==> config.mk <==
export PLATFORM = ihp-sg13g2
export DESIGN_NAME = fuzzify_scheduler
export DESIGN_NICKNAME = d
export VERILOG_FILES = /design/src/rtl/fuzzify_scheduler.sv
export SDC_FILE = /design/constraint.sdc
export NUM_CORES = 1
export LEC_CHECK = 0
export BUFFER_PORTS_ARGS = -buffer_cell sg13g2_buf_2
export CAP_MARGIN = 40
export CORE_MARGIN = 18
export CORE_UTILIZATION = 58
export DETAILED_ROUTE_END_ITERATION = 12
export GPL_ROUTABILITY_DRIVEN = 0
export PLACE_DENSITY = 0.83
export SLEW_MARGIN = 20
export SYNTH_ARGS = -nofsm -noshare
export SYNTH_HDL_FRONTEND = slang
export SYNTH_SLANG_ARGS = --single-unit
==> constraint.sdc <==
create_clock -name clk -period 2.57 [get_ports clk]
set_clock_uncertainty 0.05 [all_clocks]
set_input_delay 0.257 -clock clk [delete_from_list [all_inputs] [get_ports clk]]
set_output_delay 0.257 -clock clk [all_outputs]
set_load 0.05 [all_outputs]
==> src/rtl/fuzzify_scheduler.sv <==
// Fuzzifier scheduler: one shared trapezoid evaluator is time-multiplexed across N_MF
// membership functions. A host loads the per-MF breakpoints over the config port.
// A sweep streams one Q1.15 degree per MF, in index order, over a valid/ready handshake.
module fuzzify_scheduler #(
    parameter int unsigned N_MF  = 4,
    parameter int unsigned IDX_W = 3
) (
    input  logic             clk,
    input  logic             rst_n,
    input  logic             cfg_we,
    input  logic [IDX_W-1:0] cfg_idx,
    input  logic [7:0]       cfg_a,
    input  logic [7:0]       cfg_b,
    input  logic [7:0]       cfg_c,
    input  logic [7:0]       cfg_d,
    output logic             cfg_err,
    input  logic             start,
    input  logic [7:0]       x_in,
    output logic             busy,
    output logic [7:0]       trap_x,
    output logic [7:0]       trap_a,
    output logic [7:0]       trap_b,
    output logic [7:0]       trap_c,
    output logic [7:0]       trap_d,
    input  logic [15:0]      trap_mu,
    output logic             mu_valid,
    input  logic             mu_ready,
    output logic [15:0]      mu_out,
    output logic [IDX_W-1:0] mu_idx,
    output logic             done
);

    // The bank is addressed with just enough bits for N_MF slots; idx never passes N_MF-1.
    localparam int unsigned SEL_W = (N_MF > 1) ? $clog2(N_MF) : 1;
    localparam int unsigned DEPTH = 1 << SEL_W;
    localparam logic [IDX_W-1:0] LAST_IDX = IDX_W'(N_MF - 1);
    localparam logic [15:0] MU_MAX = 16'h7FFF;

    typedef enum logic [1:0] {StIdle, StEval, StDrain} state_t;

    state_t             state_q, state_d;
    logic [IDX_W-1:0]   idx_q, idx_d;
    logic [7:0]         x_q, x_d;
    logic               mu_valid_q, mu_valid_d;
    logic [15:0]        mu_out_q, mu_out_d;
    logic [IDX_W-1:0]   mu_idx_q, mu_idx_d;
    logic               done_q, done_d;
    logic               cfg_err_q, cfg_err_d;
    logic [31:0]        bank_q [DEPTH];
    logic [31:0]        bank_sel;
    logic               cfg_order_ok;
    logic               cfg_ok;

    // A write is legal only from IDLE, to an existing slot, with a<=b<=c<=d (signed).
    always_comb begin
        cfg_order_ok = ($signed(cfg_a) <= $signed(cfg_b)) &&
                       ($signed(cfg_b) <= $signed(cfg_c)) &&
                       ($signed(cfg_c) <= $signed(cfg_d));
        cfg_ok       = (state_q == StIdle) && (cfg_idx <= LAST_IDX) && cfg_order_ok;
    end

    // Breakpoint bank; cleared on reset, updated by accepted config writes.
    always_ff @(posedge clk) begin
        if (!rst_n) begin
            for (int unsigned i = 0; i < DEPTH; i++) begin
                bank_q[i] <= '0;
            end
        end else if (cfg_we && cfg_ok) begin
            bank_q[cfg_idx[SEL_W-1:0]] <= {cfg_a, cfg_b, cfg_c, cfg_d};
        end
    end

    // Evaluator operands come straight from the latched input and the selected bank entry.
    always_comb begin
        bank_sel = bank_q[idx_q[SEL_W-1:0]];
        trap_x   = x_q;
        trap_a   = bank_sel[31:24];
        trap_b   = bank_sel[23:16];
        trap_c   = bank_sel[15:8];
        trap_d   = bank_sel[7:0];
    end

    // Sweep sequencing and output-slot management.
    always_comb begin
        state_d    = state_q;
        idx_d      = idx_q;
        x_d        = x_q;
        mu_valid_d = mu_valid_q;
        mu_out_d   = mu_out_q;
        mu_idx_d   = mu_idx_q;
        done_d     = 1'b0;
        cfg_err_d  = cfg_we && !cfg_ok;
        unique case (state_q)
            StIdle: begin
                if (start) begin
                    x_d     = x_in;
                    idx_d   = '0;
                    state_d = StEval;
                end
            end
            StEval: begin
                // Capture only when the slot is empty or its result leaves this cycle.
                if (!mu_valid_q || mu_ready) begin
                    mu_out_d   = (trap_mu > MU_MAX) ? MU_MAX : trap_mu;
                    mu_idx_d   = idx_q;
                    mu_valid_d = 1'b1;
                    if (idx_q == LAST_IDX) begin
                        state_d = StDrain;
                    end else begin
                        idx_d = idx_q + 1'b1;
                    end
                end
            end
            StDrain: begin
                if (mu_valid_q && mu_ready) begin
                    mu_valid_d = 1'b0;
                    done_d     = 1'b1;
                    state_d    = StIdle;
                end
            end
            default: state_d = StIdle;
        endcase
    end

    // State registers with synchronous active-low reset.
    always_ff @(posedge clk) begin
        if (!rst_n) begin
            state_q    <= StIdle;
            idx_q      <= '0;
            x_q        <= '0;
            mu_valid_q <= 1'b0;
            mu_out_q   <= '0;
            mu_idx_q   <= '0;
            done_q     <= 1'b0;
            cfg_err_q  <= 1'b0;
        end else begin
            state_q    <= state_d;
            idx_q      <= idx_d;
            x_q        <= x_d;
            mu_valid_q <= mu_valid_d;
            mu_out_q   <= mu_out_d;
            mu_idx_q   <= mu_idx_d;
            done_q     <= done_d;
            cfg_err_q  <= cfg_err_d;
        end
    end

    // Registered outputs.
    always_comb begin
        busy     = (state_q != StIdle);
        mu_valid = mu_valid_q;
        mu_out   = mu_out_q;
        mu_idx   = mu_idx_q;
        done     = done_q;
        cfg_err  = cfg_err_q;
    end

endmodule
==> results of run 1 <==
-- worst paths after layout --
| path | from | end | slack, ns | cells past startpoint |
|---|---|---|---|---|
| worst max-delay path | cfg_c[2] | bank_q[2][1] | 0.63 | 11 |
| worst min-delay path | cfg_c[2] | bank_q[3][10] | 0.06 | 2 |
| worst max register to register | state_q[1] | bank_q[2][1] | 0.73 | 7 |
| worst min register to register | idx_q[2] | idx_q[2] | 0.24 | 2 |
-- stage by stage --
| stage | worst slack (ns) | hold WS, ns | total power, W | std cells | cell area [um2] |
|---|---|---|---|---|---|
| final | 0.633 | 0.0617 | 0.00668 | 1100 | 19100 |
| after global placement | 0.360 | 0.224 | 0.00400 | 1046 | 17500 |
| after floorplan | 0.706 | 0.209 | 0.00390 | 929 | 16700 |
| after CTS | 0.676 | 0.0455 | 0.00670 | 1100 | 19100 |
| after global routing | 0.517 | 0.0320 | 0.00686 | 1100 | 19100 |
| after detailed placement | 0.285 | 0.234 | 0.00401 | 1046 | 17500 |
-- sequential cells by signal, indices dropped and copies added, names as in the netlist, named ones only --
name	count
bank_q	128
mu_out	15
trap_x	8
idx_q	3
mu_idx	3
state_q	2
cfg_err	1
done	1
mu_valid	1
-- power breakdown --
group          switching (W)  internal [W]
logic               0.000256      0.000199
registers          0.0000187       0.00352
clock network       0.000840       0.00185
-- synthesized netlist by cell type --
| master | n |
|---|---|
| a22oi_1 | 9 |
| a21oi_2 | 1 |
| tielo | 1 |
| nand4_1 | 1 |
| nor4_1 | 2 |
| buf_4 | 9 |
| nand2b_1 | 9 |
| tiehi | 1 |
| nor4_2 | 4 |
| mux2_1 | 104 |
| dfrbpq_1 | 164 |
| and4_1 | 3 |
| mux4_1 | 32 |
| a21oi_1 | 11 |
| nand2_1 | 20 |
| inv_1 | 52 |
| buf_2 | 13 |
| and2_1 | 105 |
| buf_1 | 45 |
| a221oi_1 | 7 |
| nand3_1 | 1 |
| a21o_1 | 34 |
| or2_1 | 4 |
| buf_8 | 10 |
| and3_1 | 1 |
| nor2_1 | 29 |
| buf_16 | 1 |
| xnor2_1 | 1 |
| nor2b_1 | 8 |
| o21ai_1 | 10 |
| nand3b_1 | 5 |
| nor3_1 | 65 |
| inv_2 | 2 |
| xor2_1 | 2 |
-- critical path, stage by stage --
cell and delay (ns):
buf_2 0.08, buf_1 0.13, inv_1 0.07, a221oi_1 0.18, and4_1 0.18, a221oi_1 0.05, nand3b_1 0.12, a21o_1 0.19
nor4_2 0.36, buf_1 0.31, mux2_1 0.22
-- per-layer routing --
| layer | share of wire, % | routed length, um | track usage, % | up-vias |
|---|---|---|---|---|
| Metal5 | 0 | 0 | 0 | - |
| Metal4 | 4.0 | 1190 | 0.190 | 0 |
| Metal3 | 44 | 13000 | 15.5 | 154 |
| Metal2 | 52 | 15500 | 25.9 | 2800 |
| Metal1 | - | - | - | 3282 |
-- area by class of cell --
class,count,area share (%)
clock buffer,49,7.89
clock inverter,4,0.114
inverter,54,1.56
multi-input combinational,468,33.2
sequential,164,42.2
tie,165,6.28
timing repair buffer,196,8.82
-- cell families after synthesis --
family | Yosys count | synth area share [%]
buffers and inverters | 132 | 7.43
AO/OA/AOI/OAI | 72 | 5.39
multiplexers | 136 | 20.0
XOR/XNOR | 3 | 0.280
AND/OR/NAND/NOR | 257 | 15.1
other | 2 | 0.0935
flip-flops | 164 | 51.7
==> summary.txt, run 1 <==
Status
  • Status: finished, violations left
  • Violated checks: max-fanout violations

Logic synthesis
  • Register area share after synthesis: 51.7%
  • Synth Area per Inst: 20.3 um2
  • Top cells by area, synth: dfrbpq_1, mux2_1, mux4_1, and2_1, nor3_1
  • Post-synth top area share: 51.7%
  • Unique masters post-synth: 34
  • Gate Count Post-Synth: 766
  • #FFs+latches synth: 164
  • Syn. warnings: 1
  • Cell taking the most area after synthesis: dfrbpq_1
  • Mapped Area: 15,500 um2

Critical path
  • WP data arrival: 2.13 ns
  • Worst Setup Start Kind: input port
  • Crit Path Class: input port to flip-flop
  • Critical path peak fanout: 8
  • Required time of the worst setup path: 2.77 ns
  • Setup crit end kind: flip-flop

Route
  • Initial DRC count: 332
  • Post-route ant nets: 0
  • Drt total wl: 29,800 um
  • Drt drc: 0
  • Vias per cell: 5.67
  • DR pass1 iterations: 5
  • Vias post-DR: 6,236
  • Wire per inst: 27.1 um

Floorplanning
  • Die Y: 200 um
  • Well Taps: 0
  • Starting Density: 58.5%
  • Chip width: 200 um
  • Full die area: 39,800 um2
  • I/O pin count: 127
  • Cell Rows: 43
  • Core area: 26,500 um2

Clock network
  • Root Buffer Master: buf_8
  • Clk buf depth: 3
  • CTS tree: built
  • Clk sink count: 164
  • Post-cts hold buffer count: 1
  • Resized cells post-CTS: 0
  • Total CTS buffers: 49
  • Clock latency on the worst-skew pair: 0.37 ns
  • CTS H-tree depth: 5
  • Setup Buffers After CTS: 0
  • Clock slew at reported path FFs: 0.03 ns

STA
  • RSZ-0062 raised after global routing: false
  • Crit path time final: 1.94 ns
  • Final setup vio count: 0
  • TNS Setup: 0 ns
  • Slew Viols, Final: 0
  • Max-fanout violation count: 1
  • Max Clock Freq: 516 MHz
  • Max-slew headroom: 82.9%
  • Worst-Margin Slew: 0.428 ns
  • Final hold vios: 0
  • Period utilization: 75.4%

GRT
  • Largest net degree at the start of global routing: 17
  • Vias in the first global route: 6,559
  • Global Route Usage Sum: 10.1%
  • Global-route wire length before repair: 46,300 um
  • Total global routing overflow: 0
  • Initial antenna violation count: 0

Final layout
  • Final net count: 1,162
  • Footprint of the multi-input gates: 6320 um2
  • Fillers: 1,131
  • Final core utilization: 71.9%
  • Most frequent cells in the layout: dfrbpq_1, tiehi, buf_2, and2_1, mux2_1
  • Share of layout cells above drive strength 1: 16.9%
  • Reg area: 8030 um2
  • Area Growth Syn to Fin: 22.8%
  • Ant. Diodes: 0

Power and ir drop
  • Leakage power: 597 nW
  • VDD IR max: 3.71 mV
  • Pwr dens: 350 nW/um2

Min path
  • Hold crit path type: input port to flip-flop

Place
  • Detailed Place HPWL: 22,800 um
  • Port Buffer Count: 125

Job
  • Max cap viols: 0
No activity file was read; power rests on OpenSTA's default activity.
==> run 2: changes to the inputs <==
CORE_UTILIZATION = 52   (was 58)
PLACE_DENSITY = 0.79   (was 0.83)
clock period = 1.6 ns   (was 2.57 ns; I/O delays follow)
==> summary.txt, run 2 (same netlist as run 1, synthesis figures left out) <==
Status
  • Status: finished, violations left (unchanged)
  • Violated checks: max-fanout violations (unchanged)

Clock network
  • Clock slew at reported path FFs: 0.03 ns (about the same)
  • Root Buffer Master: buf_8 (unchanged)
  • CTS H-tree depth: 5 (unchanged)
  • Clk buf depth: 3 (unchanged)
  • CTS tree: built (unchanged)
  • Total CTS buffers: 49 (unchanged)
  • Clk sink count: 164 (unchanged)
  • Clock latency on the worst-skew pair: 0.37 ns (about the same)

Floorplanning
  • Die Y: 209 um (was 200 um)
  • Full die area: 43,600 um2 (was 39,800 um2)
  • Well Taps: 0 (unchanged)
  • I/O pin count: 127 (unchanged)
  • Chip width: 209 um (was 200 um)
  • Cell Rows: 45 (was 43)
  • Core area: 29,300 um2 (was 26,500 um2)
  • Starting Density: 53.0% (was 58.5%)

STA
  • Max Clock Freq: 650 MHz
  • Max-fanout violation count: 1 (unchanged)
  • Crit path time final: 1.54 ns
  • Min Hold Slack: 0.0277 ns (was 0.0617 ns)
  • Max-slew headroom: 90.2% (was 82.9%)
  • RSZ-0062 raised after global routing: true (was false)
  • Period utilization: 96.1%
  • Slew Viols, Final: 0 (unchanged)
  • Worst-Margin Slew: 0.246 ns (was 0.428 ns)
  • Final setup vio count: 0 (unchanged)
  • Final hold vios: 0 (unchanged)

Critical path
  • Worst r2r src: state_q[0] (was state_q[1])
  • Crit Path Class: input port to flip-flop (unchanged)
  • Worst reg-to-reg path cell count: 9 (was 7)
  • Crit-path slowest cell: dlygate4sd3_1 (was nor4_2)
  • Setup crit end kind: flip-flop (unchanged)
  • Worst Setup Start Kind: input port (unchanged)
  • R2r setup slk: 0.07 ns (was 0.73 ns)
  • CP delay by family, top: buffers and inverters (was simple AND/OR/NAND/NOR gates)
  • Required time of the worst setup path: 1.80 ns (was 2.77 ns)
  • WP data arrival: 1.74 ns (was 2.13 ns)
  • Critical path peak fanout: 7 (was 8)
  • Slowest stage delay, CP: 0.37 ns (was 0.36 ns)
  • CP Buf/Inv Count: 5 (was 4)
  • Crit path cell chain: dlygate4sd3_1, buf_8, nand2_1, nor4_2, o21ai_1, a21o_2, buf_1, nor4_2, buf_4, buf_1, mux2_1 (was buf_2, buf_1, inv_1, a221oi_1, and4_1, a221oi_1, nand3b_1, a21o_1, nor4_2, buf_1, mux2_1)
  • RR Endpoint: bank_q[0][20] (was bank_q[2][1])

GRT
  • Initial antenna violation count: 0 (unchanged)
  • Total global routing overflow: 0 (unchanged)
  • Largest net degree at the start of global routing: 17 (unchanged)
  • Vias in the first global route: 7,000 (was 6,559)
  • Global Route Usage Sum: 9.66% (was 10.1%)
  • Global-route wire length before repair: 48,000 um (was 46,300 um)

Route
  • DR WL Metal3: 14,000 um (was 13,000 um)
  • Metal4 routed WL: 830 um (was 1190 um)
  • Vias per cell: 5.57 (was 5.67)
  • Post-route ant nets: 0 (unchanged)
  • Vias post-DR: 6,669 (was 6,236)
  • DR pass1 iterations: 4 (was 5)
  • Initial DRC count: 290 (was 332)
  • Metal2 wire length: 16,800 um (was 15,500 um)
  • Drt total wl: 31,600 um (was 29,800 um)
  • Drt drc: 0 (unchanged)
  • Wire per inst: 26.4 um (was 27.1 um)

Job
  • Max cap viols: 0 (unchanged)

Final layout
  • Biggest register: bank_q (unchanged)
  • Most common cell after layout, fill and taps aside: tiehi
  • Ant. Diodes: 0 (unchanged)
  • Number of flip-flops in the largest register: 128 (unchanged)
  • Layout Cells excl Fill: 1,198 (was 1,100)
  • Final core utilization: 69.6% (was 71.9%)
  • Final Cell Area: 20,400 um2 (was 19,100 um2)
  • Area Growth Syn to Fin: 31.5% (was 22.8%)
  • Share of layout cells above drive strength 1: 19.4% (was 16.9%)
  • Final net count: 1,260 (was 1,162)
  • Most frequent cells in the layout: tiehi, dfrbpq_1, buf_2, and2_1, mux2_1 (was dfrbpq_1, tiehi, buf_2, and2_1, mux2_1)

Place
  • Detailed Place HPWL: 23,800 um (was 22,800 um)
  • Port Buffer Count: 125 (unchanged)
  • Post-place instance area: 18,300 um2 (was 17,500 um2)
  • Dpl cells: 1,112 (was 1,046)

Power and ir drop
  • VDD IR max: 9.69 mV (was 3.71 mV)
  • Leakage power: 711 nW (was 597 nW)
  • Pwr dens: 530 nW/um2 (was 350 nW/um2)
  • Power Total: 0.0108 W (was 0.00668 W)

Min path
  • Critical hold path startpoint: x_in[5] (was cfg_c[2])
  • Worst Hold Depth: 3 (was 2)
  • Hold Crit Endpoint: trap_x[5] (was bank_q[3][10])
  • Hold crit path type: input port to flip-flop (unchanged)
-- run 2: cell count changes in the layout (fill, tap and decap cells not counted), moves of 2 or more --
cell	change
buf_1	+32
dlygate4sd3_1	+24
buf_8	+19
buf_2	+14
buf_4	+9
dfrbpq_1	-2
dfrbpq_2	+2
-- run 2: where the power goes --
group          internal, W  total [W]  switching [W]
clock              0.00297    0.00431        0.00134
combinational     0.000386   0.000827       0.000441
sequential         0.00565    0.00568      0.0000282
-- run 2: per-layer routing --
layer	part of all wire (%)	track usage, %	vias up
Metal5	0.038	0	-
Metal4	2.6	0.153	2
Metal1	-	-	3494
Metal2	53	23.6	3031
Metal3	44	15.7	142
-- run 2: worst max path at each step --
stage	endpoint	startpoint	slack, ns	depth (start not counted)
floorplan	bank_q[0][15]	cfg_c[3]	-0.17	11
CTS	trap_c[1]	flip-flop	0.03	3
detailed placement	bank_q[3][6]	cfg_a[3]	-0.22	12
global route	bank_q[0][20]	state_q[1]	-0.02	9
global placement	bank_q[3][6]	cfg_c[3]	-0.18	12
finish	bank_q[0][20]	cfg_a[7]	0.06	11
-- run 2: area by class of cell --
type / instances / area (um2)
tie cells: 165 / 1200
repair buffers: 294 / 3010
clock buffers: 49 / 1500
fillers: 1302 / 8900
flip-flops and latches: 164 / 8040
clock inverters: 4 / 21.8
multi-input cells: 468 / 6340
inverters: 54 / 298
-- run 2: stage by stage --
step | worst slack (ns) | setup TNS [ns]
6_report | 0.0618 | 0
5_1_grt | -0.0216 | -0.298
4_1_cts | 0.0299 | 0
3_5_place_dp | -0.222 | -20.62
3_3_place_gp | -0.180 | -18.93
2_1_floorplan | -0.167 | -15.36
-- run 2: timing repair --
| action | CTS | global route |
|---|---|---|
| hold endpoints to repair | 33 | 0 |
| setup buffers | 0 | 8 |
| hold buffers | 25 | 0 |
| setup endpoints to repair | 12 | 117 |
| resized for setup | 4 | 11 |
| pin swaps | 0 | 4 |
| gates cloned | 0 | 0 |
-- run 2: worst reg2reg max path: stages (launching register included) --
cell and delay, ns:
dfrbpq_2 0.18, or2_1 0.13, nor2_2 0.11, nand3b_1 0.10
a21o_2 0.16, buf_1 0.09, nor4_2 0.15, buf_4 0.17
buf_1 0.11, mux2_1 0.16
==> run 3: changes to the inputs <==
RECOVER_POWER = 100   (was not set)
==> summary.txt, run 3 (same netlist as run 1, synthesis figures left out) <==
GRT
  • Total global routing overflow: 0 (unchanged)
  • Global Route Usage Sum: 9.66% (unchanged)
  • Global-route wire length before repair: 48,000 um (unchanged)
  • GR peak layer: Metal2 (unchanged)
  • Largest net degree at the start of global routing: 17 (unchanged)
  • Initial antenna violation count: 0 (unchanged)
  • Vias in the first global route: 7,000 (unchanged)
  • Metal4 Resource Use GR: 0.153% (unchanged)
  • Metal3 GRT Util: 15.7% (unchanged)
  • Metal2 usage: 23.6% (unchanged)

STA
  • TNS Setup: 0 ns (unchanged)
  • Slew Viols, Final: 0 (unchanged)
  • Period utilization: 96.5% (was 96.1%)
  • Max-fanout violation count: 1 (unchanged)
  • Worst-Margin Slew: 0.250 ns (was 0.246 ns)
  • Crit path time final: 1.54 ns (about the same)
  • RSZ-0062 raised after global routing: true (unchanged)
  • Max-slew headroom: 90.0% (was 90.2%)
  • Final setup vio count: 0 (unchanged)
  • Max Clock Freq: 647 MHz (was 650 MHz)
  • Final hold vios: 0 (unchanged)

Clock network
  • Clk buf depth: 3 (unchanged)
  • Root Buffer Master: buf_8 (unchanged)
  • CTS tree: built (unchanged)
  • Clk sink count: 164 (unchanged)
  • Total CTS buffers: 49 (unchanged)
  • Clock slew at reported path FFs: 0.03 ns (about the same)
  • CTS H-tree depth: 5 (unchanged)
  • Clock latency on the worst-skew pair: 0.37 ns (about the same)

Route
  • Initial DRC count: 311 (was 290)
  • DR pass1 iterations: 4 (unchanged)
  • Post-route ant nets: 0 (unchanged)
  • Vias post-DR: 6,676 (was 6,669)
  • Drt drc: 0 (unchanged)
  • Vias per cell: 5.57 (about the same)
  • Drt total wl: 31,600 um (about the same)
  • Wire per inst: 26.4 um (about the same)

Critical path
  • WP data arrival: 1.75 ns (was 1.74 ns)
  • Critical path peak fanout: 7 (unchanged)
  • Worst Setup Start Kind: input port (unchanged)
  • Setup crit end kind: flip-flop (unchanged)
  • Required time of the worst setup path: 1.80 ns (about the same)
  • Crit Path Class: input port to flip-flop (unchanged)

Final layout
  • Number of flip-flops in the largest register: 128 (unchanged)
  • Final core utilization: 69.4% (was 69.6%)
  • Most common cell after layout, fill and taps aside: tiehi (unchanged)
  • Area Growth Syn to Fin: 31.1% (was 31.5%)
  • Fillers: 1,327 (was 1,302)
  • Ant. Diodes: 0 (unchanged)
  • Most frequent cells in the layout: tiehi, dfrbpq_1, buf_1, buf_2, and2_1 (was tiehi, dfrbpq_1, buf_2, and2_1, mux2_1)
  • Biggest register: bank_q (unchanged)
  • Final Cell Area: 20,400 um2 (about the same)
  • Share of layout cells above drive strength 1: 16.9% (was 19.4%)
  • Final net count: 1,260 (unchanged)

Place
  • Detailed Place HPWL: 23,800 um (unchanged)
  • Post-place instance area: 18,300 um2 (unchanged)
  • Port Buffer Count: 125 (unchanged)

Status
  • Status: finished, violations left (unchanged)
  • Violated checks: max-fanout violations (unchanged)

Min path
  • Hold crit path type: input port to flip-flop (unchanged)

Power and ir drop
  • Leakage power: 709 nW (was 711 nW)
  • VDD IR max: 9.91 mV (was 9.69 mV)
  • Pwr dens: 530 nW/um2 (about the same)

Floorplanning
  • Full die area: 43,600 um2 (unchanged)
  • I/O pin count: 127 (unchanged)
  • Die Y: 209 um (unchanged)
  • Chip width: 209 um (unchanged)
  • Core area: 29,300 um2 (unchanged)
  • Starting Density: 53.0% (unchanged)
  • Well Taps: 0 (unchanged)
  • Cell Rows: 45 (unchanged)

Job
  • Max cap viols: 0 (unchanged)
## run 3: cell types whose count changed in the layout (fill, tap and decap cells not counted)
cell / previous run / this run
buf_2: 143 / 113
buf_1: 97 / 127
## run 3: worst max-delay path: stages
cell	delay [ns]
dlygate4sd3_1	0.37
buf_8	0.09
nand2_1	0.07
nor4_2	0.11
o21ai_1	0.10
a21o_2	0.16
buf_1	0.10
nor4_2	0.15
buf_4	0.17
buf_1	0.10
mux2_1	0.16
## run 3: layout make-up
type | instances | area, um2 | area share, %
multi-input combinational | 468 | 6340 | 31.1
inverter | 54 | 298 | 1.46
clock buffer | 49 | 1500 | 7.39
clock inverter | 4 | 21.8 | 0.107
sequential | 164 | 8040 | 39.5
tie | 165 | 1200 | 5.88
timing repair buffer | 294 | 2960 | 14.5
## run 3: metal layers
layer   vias up  routed length (um)  part of all wire (%)
Metal1     3492                   -                     -
Metal5        -                   0                     0
Metal4        0                 727                   2.3
Metal3      130               14000                    44
Metal2     3054               16900                    53
## run 3: what timing repair did
item                                    in CTS  in global routing
hold buffers                                25                  0
endpoints found under the hold margin       33                  0
endpoints found under the setup margin      12                117
resized for setup                            4                 11
setup buffers                                0                  8
pin swaps                                    0                  4
## run 3: through the flow
stage                     setup slack, ns  hold slack (ns)  instances  power, W
final                              0.0553           0.0302       1198    0.0108
after global routing              -0.0216          0.00206       1198    0.0111
after CTS                          0.0299          0.00349       1190    0.0108
after detailed placement           -0.222            0.222       1112   0.00648
after global placement             -0.180            0.223       1112   0.00647
after floorplan                    -0.167            0.209        929   0.00627
## run 3: power breakdown
group / internal (W) / total [W] / switching, W
Combinational: 0.000373 / 0.000815 / 0.000442
Sequential: 0.00565 / 0.00568 / 0.0000273
Clock: 0.00297 / 0.00431 / 0.00134
## run 3: final timing paths
path	slack, ns	end	start	cells past startpoint
hold reg to reg	0.23	idx_q[2]	idx_q[2]	2
setup / recovery	0.06	bank_q[0][22]	cfg_a[7]	11
hold / removal	0.03	trap_x[5]	x_in[5]	3
setup reg to reg	0.06	bank_q[0][22]	state_q[0]	9
